$ cat src/rtl/fptd_ctrl_pkg.sv
// ----------------------------------------------------------------
// fptd_ctrl_pkg : shared types and defaults for the FPTD razor scheduler
// Rev 1.0
// ----------------------------------------------------------------
`default_nettype none

package fptd_ctrl_pkg;

  typedef enum logic [2:0] {
    IDLE   = 3'd0,
    EVAL   = 3'd1,
    CHECK  = 3'd2,
    REPLAY = 3'd3,
    DONE   = 3'd4
  } sched_state_t;

  localparam int NSEC_DEFAULT      = 8;
  localparam int RETRY_MAX_DEFAULT = 3;
  localparam int CNT_W_DEFAULT     = 8;

endpackage

`default_nettype wire

$ cat src/rtl/fptd_sat_counter.sv
// ----------------------------------------------------------------
// fptd_sat_counter : clearable up-counter that sticks at all-ones
// Rev 1.0
// ----------------------------------------------------------------
`default_nettype none

module fptd_sat_counter #(
  parameter int W = 8
) (
  input  logic         clk,
  input  logic         rst,
  input  logic         clear,
  input  logic         inc,
  output logic [W-1:0] count
);

  always_ff @(posedge clk or posedge rst) begin
    if (rst) begin
      count <= '0;
    end else if (clear) begin
      count <= '0;
    end else if (inc && (count != '1)) begin
      count <= count + W'(1);
    end
  end

endmodule

`default_nettype wire

$ cat src/rtl/fptd_razor_sched.sv
// ----------------------------------------------------------------
// fptd_razor_sched : EVAL/CHECK/REPLAY half-iteration scheduler
// Rev 1.0
// ----------------------------------------------------------------
`default_nettype none

module fptd_razor_sched
  import fptd_ctrl_pkg::*;
#(
  parameter int NSEC      = NSEC_DEFAULT,
  parameter int ITER_W    = 6,
  parameter int RETRY_MAX = RETRY_MAX_DEFAULT,
  parameter int CNT_W     = CNT_W_DEFAULT
) (
  input  logic              Clock,
  input  logic              Reset,
  input  logic              Start,
  input  logic [ITER_W-1:0] NumIter,
  input  logic [NSEC-1:0]   Error_section,
  output logic              Enable,
  output logic              Phase,
  output logic              Hold,
  output logic              Busy,
  output logic              Done,
  output logic              Fail,
  output logic [CNT_W-1:0]  ErrCount
);

  localparam int RETRY_W = $clog2(RETRY_MAX + 1);
  localparam logic [RETRY_W-1:0] RETRY_LIM = RETRY_W'(RETRY_MAX);

  sched_state_t          state;
  sched_state_t          state_next;
  logic [ITER_W-1:0]     num_iter;
  logic [ITER_W:0]       half_cnt;
  logic [ITER_W:0]       last_half;
  logic [RETRY_W-1:0]    retry;
  logic                  err;
  logic                  can_retry;
  logic                  is_last;
  logic                  start_ok;

  assign err       = |Error_section;
  assign can_retry = retry < RETRY_LIM;
  // One extra bit keeps 2*NumIter-1 from wrapping at the largest NumIter.
  assign last_half = {num_iter, 1'b0} - (ITER_W+1)'(1);
  assign is_last   = half_cnt == last_half;
  assign start_ok  = (state == IDLE) && Start;

  always_ff @(posedge Clock or posedge Reset) begin
    if (Reset) begin
      state <= IDLE;
    end else begin
      state <= state_next;
    end
  end

  always_comb begin
    state_next = state;
    case (state)
      IDLE: begin
        if (Start) begin
          state_next = (NumIter == '0) ? DONE : EVAL;
        end
      end
      EVAL:   state_next = CHECK;
      CHECK: begin
        if (err && can_retry) begin
          state_next = REPLAY;
        end else if (is_last) begin
          state_next = DONE;
        end else begin
          state_next = EVAL;
        end
      end
      REPLAY: state_next = EVAL;
      DONE:   state_next = IDLE;
      default: state_next = IDLE;
    endcase
  end

  always_comb begin
    Enable = 1'b0;
    Hold   = 1'b0;
    Done   = 1'b0;
    Busy   = 1'b1;
    case (state)
      IDLE:   Busy   = 1'b0;
      EVAL:   Enable = 1'b1;
      REPLAY: Hold   = 1'b1;
      DONE:   Done   = 1'b1;
      default: ;
    endcase
  end

  // Frame bookkeeping: progress only advances out of CHECK, either clean or out of retries.
  always_ff @(posedge Clock or posedge Reset) begin
    if (Reset) begin
      num_iter <= '0;
      half_cnt <= '0;
      retry    <= '0;
      Phase    <= 1'b0;
      Fail     <= 1'b0;
    end else if (start_ok) begin
      num_iter <= NumIter;
      half_cnt <= '0;
      retry    <= '0;
      Phase    <= 1'b0;
      Fail     <= 1'b0;
    end else if (state == CHECK) begin
      if (err && can_retry) begin
        retry <= retry + RETRY_W'(1);
      end else begin
        retry <= '0;
        if (err) begin
          Fail <= 1'b1;
        end
        if (!is_last) begin
          half_cnt <= half_cnt + (ITER_W+1)'(1);
          Phase    <= ~Phase;
        end
      end
    end
  end

  fptd_sat_counter #(
    .W (CNT_W)
  ) u_err_cnt (
    .clk   (Clock),
    .rst   (Reset),
    .clear (start_ok),
    .inc   ((state == CHECK) && err),
    .count (ErrCount)
  );

endmodule

`default_nettype wire

$ cat config.mk
export PLATFORM = ihp-sg13g2
export DESIGN_NAME = fptd_razor_sched
export DESIGN_NICKNAME = d
export VERILOG_FILES = /design/src/rtl/fptd_ctrl_pkg.sv /design/src/rtl/fptd_sat_counter.sv /design/src/rtl/fptd_razor_sched.sv
export SDC_FILE = /design/constraint.sdc
export NUM_CORES = 1
export LEC_CHECK = 0
export BUFFER_PORTS_ARGS = -buffer_cell sg13g2_buf_4
export CORE_UTILIZATION = 60
export CTS_CLUSTER_DIAMETER = 40
export CTS_CLUSTER_SIZE = 4
export DETAILED_ROUTE_END_ITERATION = 8
export PLACE_DENSITY = 0.84
export SLEW_MARGIN = 20
export SYNTH_ARGS = -nofsm -noshare
export SYNTH_HDL_FRONTEND = slang
export SYNTH_SLANG_ARGS = --single-unit
$ cat constraint.sdc
create_clock -name Clock -period 3.9 [get_ports Clock]
set_input_delay 0.585 -clock Clock [delete_from_list [all_inputs] [get_ports Clock]]
set_output_delay 0.585 -clock Clock [all_outputs]
set_load 0.01 [all_outputs]
Yosys cells after proc, flatten, opt, wreduce, memory -nomap -nowiden
Index checks and enable logic that the tools add are counted.
{"block": "classes", "eq_ne": 9, "magnitude_cmp": 1, "add_sub_neg": 4, "muxes": 26, "n_reduce_logical": 12, "bitwise": 1}
{"operator": "two-way mux 7 bit", "count": 4}
{"operator": "two-way mux 8 bit", "count": 2}
{"operator": "two-way mux 1 bit", "count": 12}
{"operator": "two-way mux 3 bit", "count": 4}
{"operator": "case mux 3 bit (4 select lines)", "count": 1}
{"operator": "adder 8 x 1 -> 8 bit (second input constant)", "count": 1}
{"operator": "!= test 8 bit (second input constant)", "count": 1}
{"operator": "OR reduction 8 bit", "count": 1}
{"operator": "adder 7 x 1 -> 7 bit (second input constant)", "count": 1}
{"operator": "equality test 7 bit", "count": 1}
{"operator": "subtractor 7 x 1 -> 7 bit (second input constant)", "count": 1}
{"operator": "equality test 3 x 2 -> 1 bit (second input constant)", "count": 2}
{"operator": "logical NOT 6 bit", "count": 1}
{"operator": "two-way mux 2 bit", "count": 3}
{"operator": "AND reduction 3 bit", "count": 2}
{"operator": "nonzero test 2 bit", "count": 3}
{"operator": "logical AND 1 bit", "count": 4}
{"operator": "!= test 2 bit (second input constant)", "count": 2}
{"operator": "equality test 3 x 1 -> 1 bit (second input constant)", "count": 1}
{"operator": "equality test 3 bit (second input constant)", "count": 1}
{"operator": "logical NOT 3 bit", "count": 1}
{"operator": "adder 2 x 1 -> 2 bit (second input constant)", "count": 1}
{"operator": "less-than comparator 2 bit (second input constant)", "count": 1}
{"operator": "!= test 2 x 1 -> 1 bit (second input constant)", "count": 1}
{"operator": "inverter 1 bit", "count": 1}
{"block": "word_totals", "output_inout_bits": 14, "elab_cells": 60, "ff_bits": 28, "input_bits": 17}

Depth between registers and ports, before layout
Gate-level depths: netlist of the first run.
{"block": "logic_depth", "ltp_word": 6, "mapped_depth": 8}

Cells and area by module
Synthesis of the first run repeated with hierarchy kept, for this count alone.
{"block": "unflattened", "cells_unflattened": 163, "area_unflattened_um2": 2812.3}
{"module": "fptd_razor_sched", "seq_area_each_um2": 979.8, "area_per_inst_um2": 2090.2, "n_inst": 1, "cells_per_inst": 120}
{"module": "fptd_sat_counter", "seq_area_each_um2": 391.9, "area_per_inst_um2": 722.1, "n_inst": 1, "cells_per_inst": 43}

Worst setup path after synthesis of the first run
No wires, ideal clock.
{"block": "synth_timing", "kind": "input to register", "startpoint": "input Error_section[6]", "endpoint": "register half_cnt[4]", "path_buffers": 0, "slack_ps": 2425, "required_time_ps": 3772, "setup_ps": 128, "t_arrival_ps": 1347, "cell_stages": 6, "path_cell_list": "nor4_2 -> a22oi_1 -> nor2_2 -> nand3_1 -> or3_2 -> a21oi_1"}
{"block": "synth_between", "elab_chain_len": 4}
{"item": "from (decl)", "line_no": "fptd_razor_sched.sv:19", "source": "input logic [NSEC-1:0] Error_section,"}
{"item": "OR reduction 8 bit", "line_no": "fptd_razor_sched.sv:43", "source": "assign err = |Error_section;"}
{"item": "logical AND 1 bit", "line_no": "fptd_razor_sched.sv:111", "source": "if (err && can_retry) begin"}
{"item": "!= test 2 bit (no source line)"}
{"item": "AND reduction 3 bit (no source line)"}
{"item": "to (signal assigned)", "line_no": "fptd_razor_sched.sv:119", "source": "half_cnt <= half_cnt + (ITER_W+1)'(1);"}
{"item": "to (decl)", "line_no": "fptd_razor_sched.sv:35", "source": "logic [ITER_W:0] half_cnt;"}
Every way passes these cells.
A chain may end at the register's enable or synchronous reset.

Final worst setup path of the first run
{"block": "layout_timing", "startpoint": "register num_iter[2]", "endpoint": "register half_cnt[1]"}
{"block": "layout_between", "elab_chain_len": 4}
{"item": "from (decl)", "line_no": "fptd_razor_sched.sv:34", "source": "logic [ITER_W-1:0] num_iter;"}
{"item": "from (signal assigned)", "line_no": "fptd_razor_sched.sv:105", "source": "num_iter <= NumIter;"}
{"item": "subtractor 7 x 1 -> 7 bit", "line_no": "fptd_razor_sched.sv:46", "source": "assign last_half = {num_iter, 1'b0} - (ITER_W+1)'(1);"}
{"item": "equality test 7 bit", "line_no": "fptd_razor_sched.sv:47", "source": "assign is_last = half_cnt == last_half;"}
{"item": "!= test 2 x 1 -> 1 bit (no source line)"}
{"item": "AND reduction 3 bit (no source line)"}
Every way passes these cells.

==> results of run 1 <==
-- layout make-up --
cell class	instances	area [µm²]	share of cell area [%]
multi-input cells	123	1340	40.6
flip-flops and latches	28	1370	41.7
inverters	8	43.5	1.32
clock buffers	5	45.4	1.38
repair buffers	38	494	15.0
-- registers in the layout, summed over array words and instances, names as in the netlist --
register and count:
retry 2, num_iter 6, state 3, u_err_cnt.count 8
Fail 1, Phase 1, half_cnt 7
-- worst paths after layout --
kind,end,cells past startpoint,slack (ns)
min reg2reg,Fail,2,0.31
max reg2reg,half_cnt[1],8,2.04
max in group asynchronous,half_cnt[1],4,2.62
max,half_cnt[1],8,2.04
min in group asynchronous,u_err_cnt.count[3],2,0.73
min,Fail,2,0.31
-- where the power goes --
group | internal [µW] | switching, µW | total [µW]
Sequential | 492 | 54.1 | 546
Combinational | 130 | 116 | 245
Clock | 25.9 | 57.9 | 83.9
Total | 647 | 228 | 875
-- logic make-up after synthesis --
group           count (synthesis)  synth area share [%]
buf+inv                        13                  4.42
compound gates                 28                  10.1
flops                          28                  48.4
mux                             6                  3.84
xor+xnor                       12                  6.15
simple gates                   77                  27.1
-- worst max-delay path, delay by kind of cell (launching register included) --
family | cells | cell delay (ns)
AO/OA/AOI/OAI | 3 | 0.62
buffers and inverters | 2 | 0.38
flip-flops | 1 | 0.24
AND/OR/NAND/NOR | 3 | 0.50
-- through the flow --
stage	hold WS, ns	setup slack [ns]	area [µm²]
detailed placement	0.290	2.10	3250
global route	0.339	1.88	3290
finish	0.307	2.04	3290
floorplan	0.276	2.43	2830
CTS	0.312	2.08	3290
global placement	0.292	2.24	3250
-- metal layers --
metal	GRT usage (%)	up-vias	routed length, µm
Metal3	10.0	31	2080
Metal1	-	675	-
Metal4	0	0	166
Metal2	20.0	590	2820
Metal5	0	-	0
-- placed cells by master (no fill, tap or decap) --
cell type	Yosys	layout
inv_1	8	8
nand4_1	5	5
xnor2_1	6	6
and3_1	1	1
a21oi_2	3	3
o21ai_1	10	10
or3_1	8	8
buf_4	1	30
a22oi_1	3	3
mux2_1	6	6
nor2_2	1	1
nand3b_1	1	1
nor3_1	3	3
a221oi_1	2	2
xor2_1	6	6
nand2_1	11	11
nor4_2	3	3
a21oi_1	10	10
and4_1	1	1
dfrbpq_1	28	28
nor2b_1	6	6
buf_1	3	8
nand3_1	8	8
nor2_1	15	15
and2_1	4	4
buf_2	0	5
nor4_1	2	2
or3_2	2	2
nor3_2	1	1
nand2b_1	4	4
and3_2	1	1
==> impl_metrics.tcl, run 1 <==
set metrics [dict create \
    p_total_uw 875 \
    synth.cell_area_um2 2830 \
    synthTopCellsByCount "28 x dfrbpq_1, 15 x nor2_1, 11 x nand2_1" \
    numCtsBuffers 5 \
    required_ns 3.99 \
    crit_top_cell "buf_1" \
    cts-resized-gates 0 \
    p_per_area_nw_per_um2 266 \
    hold_path.startpoint "Fail" \
    wl_mm 5.06 \
    vias 1296 \
    place_congestion 0.488 \
    cts_setup_buffers 0 \
    yosysUniqueCellTypes 31 \
    fill_cells 195 \
    drt-initial-drc-count 85 \
    initial_utilization_pct 64.7 \
    final_util_pct 75.1 \
    io_buffers 30 \
    slowest_delay_ns 0.44 \
    fin_nets 221 \
    synthTopCellsByArea "dfrbpq_1 48%, nor2_1 3.8%, mux2_1 3.8%, or3_1 3.6%, a21oi_1 3.2%" \
    setup.worst_path.start "num_iter[2]" \
    cts_tree "built" \
    yosys_register_bits 28 \
    slew_headroom_pct 79.9 \
    path_max_fanout 8 \
    leakage_uw 0.0867 \
    grt_use_total_pct 7.18 \
    post-route-period-util_pct 47.8 \
    critPathKind "register to register" \
    grt_pass1_vias 1332 \
    dp.cells 197 \
    end_kind "register" \
    synth_seq_area_share_pct 48.4 \
    drcViolationCount 0 \
    taps 0 \
    grt_max_degree 9 \
    run_status "complete, no violations" \
    synth.most_common_cell "dfrbpq_1" \
    core_um2 4380 \
    max_freq_mhz 536 \
    antenna_found_initial 0 \
    hold_viol_final 0 \
    avgRoutedWirePerCell_um 25.1 \
    yosys_most_used_dff "dfrbpq_1" \
    ios 31 \
    dpl.hpwl_mm 4.08 \
    dieHeight_um 104 \
    slowest_stage "a221oi_1" \
    instances_no_fill 202 \
    ys_warn_count 1 \
    clkSinkCount 28 \
    clkTransAtPathRegs_ns 0.08 \
    cts_buffer_depth 2 \
    die_area_um2 10800 \
    crit_path_cell_trace "nor4_2 > nand4_1 > nor2b_1 > a221oi_1 > buf_1 > buf_1 > o21ai_1 > a21oi_2" \
    r2r_start "num_iter[2]" \
    syn_avg_cell_area_um2 17.3 \
    drv_slew 0 \
    grt_pass1_wl_mm 8.58 \
    rsz0062_at_grt "no" \
    root_buffer "buf_2" \
    netlist_instances 164 \
    die_width_um 104 \
    hold_class "register to register" \
    timing.final.crit_period_ns 1.86 \
    fanout_violations 0 \
    gr-total-overflow 0 \
    synth_top_area_share_pct 48.4 \
    rows 17 \
    diodes 0 \
    ant_nets 0 \
    firstDrtPassIters 4 \
    clock-skew-final_ns 0.00508 \
    syn_nets 181 \
    max_cap_viol_count 0 \
    drive_gt1_share_pct 22.8 \
    ir_drop_v 0.00354 \
    crit_arrival_ns 1.96 \
    cp-start-kind "register" \
    worstMarginPinSlew_ns 0.503 \
    postCtsHoldBufs 0 \
    ctsHtreeMaxLevel 2 \
    finalSetupViolCount 0 \
    yosys.area.top_type "dfrbpq_1" \
    clk_latency_ns 0.21 \
    fin_setup_tns_ns 0 \
    areaGrowthSynthToFinish_pct 16.1 \
    vias_per_cell 6.42 \
]
Note: power is estimated with default switching activity, not from simulation.
==> inputs of run 2 (changes only) <==
- CORE_UTILIZATION: 60 -> 56
- PLACE_DENSITY: 0.84 -> 0.78
- clock period: 3.9 -> 1.9 ns (I/O delays scaled with it)
==> run 2 against run 1 <==
Setup slack got worse by 1.7 ns. Die area rose by 4.7%. Largest cell class unchanged. Power rose by 110%. Register-to-register slack got worse by 1.7 ns. Maximum frequency rose by 17%. Clock skew fell by 0.0013 ns. Clock power rose to 2.6 times the previous value. Critical path depth fell by 1. First-iteration DRC count rose by 27%. Largest power group unchanged.
==> impl_metrics.tcl, run 2 (synthesized netlist as in run 1, its figures left out) <==
set metrics [dict create \
    grt_use_total_pct 6.79 \
    leakage_uw 0.113 \
    numCtsBuffers 5 \
    run_status "complete, no violations" \
    critPathKind "register to register" \
    worstMarginPinSlew_ns 0.358 \
    antenna_found_initial 0 \
    clkSinkCount 28 \
    diodes 0 \
    io_buffers 30 \
    cts-resized-gates 0 \
    layout_common_cells "35 x buf_4, 28 x dfrbpq_1, 15 x nor2_1" \
    slew_headroom_pct 85.7 \
    avgRoutedWirePerCell_um 25.7 \
    fanout_violations 0 \
    finalSetupViolCount 0 \
    drt-initial-drc-count 108 \
    timing.final.crit_period_ns 1.59 \
    clkTransAtPathRegs_ns 0.05 \
    vias 1319 \
    drcViolationCount 0 \
    taps 0 \
    post-route-period-util_pct 83.9 \
    firstDrtPassIters 4 \
    rsz0062_at_grt "no" \
    hold_class "primary input to register" \
    initial_utilization_pct 59.0 \
    instances_no_fill 203 \
    grt_pass1_wl_mm 8.29 \
    r2r_slack_ns 0.31 \
    cts_tree "built" \
    max_cap_viol_count 0 \
    fin_setup_tns_ns 0 \
    drive_gt1_share_pct 22.7 \
    crit_arrival_ns 1.67 \
    place_congestion 0.516 \
    areaGrowthSynthToFinish_pct 17.3 \
    core_um2 4800 \
    die_width_um 106 \
    required_ns 1.97 \
    slowest_stage "a221oi_1" \
    vias_per_cell 6.50 \
    dpl.hpwl_mm 4.15 \
    clock-skew-final_ns 0.00373 \
    ctsHtreeMaxLevel 2 \
    crit_path_cell_trace "nor4_2 > nand4_1 > nor2b_1 > a221oi_1 > buf_1 > a22oi_1 > nor2_1" \
    clk_latency_ns 0.20 \
    postCtsHoldBufs 0 \
    root_buffer "buf_4" \
    reg_top3 "u_err_cnt.count: 8 flops, half_cnt: 7 flops, num_iter: 6 flops" \
    dp.cells 198 \
    ios 31 \
    cts_buffer_depth 2 \
    fin_nets 222 \
    die_area_um2 11300 \
    top_register "u_err_cnt.count" \
    rows 18 \
    max_freq_mhz 627 \
    gr-total-overflow 0 \
    largest_reg_flops 8 \
    final_common_cell "buf_4" \
    ant_nets 0 \
    slowest_delay_ns 0.34 \
    wl_mm 5.21 \
    critPathBufInv 1 \
    p_per_area_nw_per_um2 558 \
    cp-start-kind "register" \
    grt_pass1_vias 1326 \
    hold_viol_final 0 \
    grt_max_degree 9 \
    end_kind "register" \
    path_delay_family "simple AND/OR/NAND/NOR gates" \
    cts_setup_buffers 0 \
    fill_cells 236 \
    ir_drop_v 0.00309 \
    dieHeight_um 106 \
    path_max_fanout 8 \
    drv_slew 0 \
]
run 2: cell count changes in the layout (fill, tap and decap cells not counted):
cell | previous run | this run
buf_1 | 8 | 9
buf_2 | 5 | 0
buf_4 | 30 | 35
run 2: per-stage QoR:
step	power, µW	hold slack [ns]	util [%]	instance area (µm²)	worst slack [ns]
5_1_grt	1940	0.239	69.3	3330	0.188
3_3_place_gp	1610	0.290	67.8	3250	0.444
4_1_cts	1860	0.246	69.3	3330	0.335
3_5_place_dp	1640	0.296	67.8	3250	0.353
2_1_floorplan	1440	0.276	-	2830	0.665
6_report	1850	0.253	69.3	3330	0.306
run 2: routing by layer:
metal   wire, µm  global-route usage, %  vias to the layer above  part of all wire, %
Metal1         -                      -                      677                    -
Metal3      2220                   10.1                       19                   43
Metal2      2920                   18.1                      623                   56
Metal5         0                      0                        -                    0
Metal4        68                      0                        0                  1.3
run 2: layout make-up:
cell class	instances	area, µm²	area share, %
Sequential cell	28	1370	41.2
Multi-Input combinational cell	123	1340	40.2
Timing Repair Buffer	39	501	15.1
Clock buffer	5	72.6	2.18
Inverter	8	43.5	1.31
run 2: worst paths after layout:
kind	cells after the start	to	start
max in group asynchronous	4	num_iter[4]	Reset
setup / recovery	7	state[2]	num_iter[2]
hold reg to reg	2	Fail	Fail
hold / removal	3	num_iter[4]	NumIter[4]
min in group asynchronous	2	u_err_cnt.count[1]	Reset
setup reg to reg	7	state[2]	num_iter[2]
run 2: power by group:
part	internal [µW]	total, µW	switching [µW]
sequential	1020	1130	113
clock	97.6	222	124
combinational	265	503	239
run 2: worst register-to-register path: cells and delay by family (launching register included):
kind                   cells  stage delay (ns)
AND/OR/NAND/NOR            4             0.56
AO/OA/AOI/OAI              2             0.45
flip-flops                 1             0.23
buffers and inverters      1             0.23
==> inputs of run 3 (changes only) <==
- clock period: 1.9 -> 1.66 ns (I/O delays scaled with it)
==> run 3 against run 2 <==
Count of clock-buffer cells in the layout stayed put. Sequential power is 15% higher. Setup slack got worse by 0.038 ns. Combinational power up 14%. Critical path type unchanged. Clock skew down 0.00067 ns. Maximum frequency up 14%. Critical endpoint is now half_cnt[3]. Register-to-register slack worse by 0.04 ns. Largest cell class unchanged.
==> impl_metrics.tcl, run 3 (synthesized netlist as in run 1, its figures left out) <==
set metrics [dict create \
    ant_nets 0 \
    leakage_uw 0.110 \
    worstMarginPinSlew_ns 0.258 \
    final_util_pct 70.0 \
    ctsHtreeMaxLevel 2 \
    clkPwrFrac_pct 11.7 \
    seqPwrFrac_pct 61.3 \
    hold_class "primary input to register" \
    cp-start-kind "register" \
    grt_max_degree 9 \
    numCtsBuffers 5 \
    rows 18 \
    finalSetupViolCount 0 \
    internal-power_uw 1580 \
    whs_endpoint "num_iter[4]" \
    ir_drop_v 0.00299 \
    worst_slack_ns 0.267 \
    swShare_pct 25.4 \
    wl_mm 5.10 \
    hold_path.startpoint "NumIter[4]" \
    end_kind "register" \
    root_buffer "buf_4" \
    post-route-period-util_pct 83.9 \
    rsz0062_at_grt "no" \
    required_ns 1.73 \
    ios 31 \
    cts_buffer_depth 2 \
    hold_viol_final 0 \
    max_freq_mhz 718 \
    reg_top3 "u_err_cnt.count: 8 flops, half_cnt: 7 flops, num_iter: 6 flops" \
    rr_worst_depth 8 \
    core_um2 4800 \
    avgRoutedWirePerCell_um 24.6 \
    stdcell_area_um2 3360 \
    crit_arrival_ns 1.47 \
    largest_reg_flops 8 \
    postCtsHoldBufs 0 \
    die_area_um2 11300 \
    place_ws_ns 0.152 \
    timing.final.crit_period_ns 1.39 \
    io_buffers 30 \
    r2r_slack_ns 0.27 \
    layout_common_cells "35 x buf_4, 28 x dfrbpq_1, 15 x nor2_1" \
    areaGrowthSynthToFinish_pct 18.5 \
    grt_pass1_wl_mm 8.29 \
    antenna_found_initial 0 \
    p_per_area_nw_per_um2 631 \
    fanout_violations 0 \
    place_congestion 0.520 \
    drive_gt1_share_pct 23.2 \
    slew_headroom_pct 89.7 \
    dieHeight_um 106 \
    critPathKind "register to register" \
    drcViolationCount 0 \
    run_status "complete, no violations" \
    clkSinkCount 28 \
    cts_tree "built" \
    clkTransAtPathRegs_ns 0.05 \
    diodes 0 \
    vias 1319 \
    taps 0 \
    drv_slew 0 \
    path_max_fanout 5 \
    p_sw_uw 538 \
    clock-skew-final_ns 0.00306 \
    r2r_start "num_iter[2]" \
    vias_per_cell 6.37 \
    timing.rr.end "half_cnt[3]" \
    drt-initial-drc-count 114 \
    fin_nets 226 \
    initial_utilization_pct 59.0 \
    p_comb_share_pct 27.0 \
    dpl.hpwl_mm 4.10 \
    dpl_cell_area_um2 3260 \
    fin_setup_tns_ns 0 \
    final_common_cell "buf_4" \
    grt_pass1_vias 1320 \
    top_register "u_err_cnt.count" \
    gr-total-overflow 0 \
    hold_depth 3 \
    clk_latency_ns 0.20 \
    die_width_um 106 \
    grt_use_total_pct 6.78 \
    max_cap_viol_count 0 \
    firstDrtPassIters 4 \
]
==> run 3: worst max-delay path: stages (launching register included) <==
cell	delay [ns]
dfrbpq_1	0.22
nor4_2	0.23
xnor2_1	0.11
or3_1	0.14
a221oi_1	0.15
buf_2	0.13
buf_1	0.11
o21ai_1	0.10
a21oi_1	0.08
==> run 3: repair_timing <==
item	CTS	global route
resized for setup	0	0
setup buffers	0	3
endpoints found under the setup margin	0	6
==> run 3: layout make-up <==
| cell class | instances | area, µm² |
|---|---|---|
| Inverter | 8 | 43.5 |
| Multi-Input combinational cell | 123 | 1340 |
| Sequential cell | 28 | 1370 |
| Timing Repair Buffer | 43 | 533 |
| Fill cell | 234 | 1440 |
| Clock buffer | 5 | 72.6 |
==> run 3: worst max-delay path by stage <==
stage	start	endpoint	cells past startpoint	slack, ns
after floorplan	num_iter[2]	half_cnt[5]	8	0.42
after global placement	num_iter[2]	half_cnt[1]	7	0.26
after detailed placement	num_iter[2]	state[2]	7	0.15
after CTS	num_iter[2]	half_cnt[1]	7	0.16
after global routing	num_iter[2]	half_cnt[3]	8	0.18
final	num_iter[2]	half_cnt[3]	8	0.27
==> run 3: routing by layer <==
layer   routed length [µm]  global-route usage, %  part of all wire [%]
Metal2                2670                   17.9                    52
Metal5                   0                      0                     0
Metal4                 268                      0                   5.3
Metal3                2160                   10.2                    42
==> run 3: power groups by stage <==
stage / Combinational (µW) / Clock (µW) / Sequential, µW
4_1_cts: 577 / 257 / 1300
5_1_grt: 632 / 281 / 1320
6_report: 571 / 249 / 1300
3_5_place_dp: 573 / 0 / 1310
3_3_place_gp: 553 / 0 / 1300
2_1_floorplan: 371 / 0 / 1280
==> run 3: per-stage QoR <==
stage,hold slack (ns),std cells,total power (µW)
2_1_floorplan,0.276,164,1650
3_3_place_gp,0.292,199,1850
3_5_place_dp,0.305,199,1880
4_1_cts,0.213,204,2130
5_1_grt,0.208,207,2230
6_report,0.216,207,2120
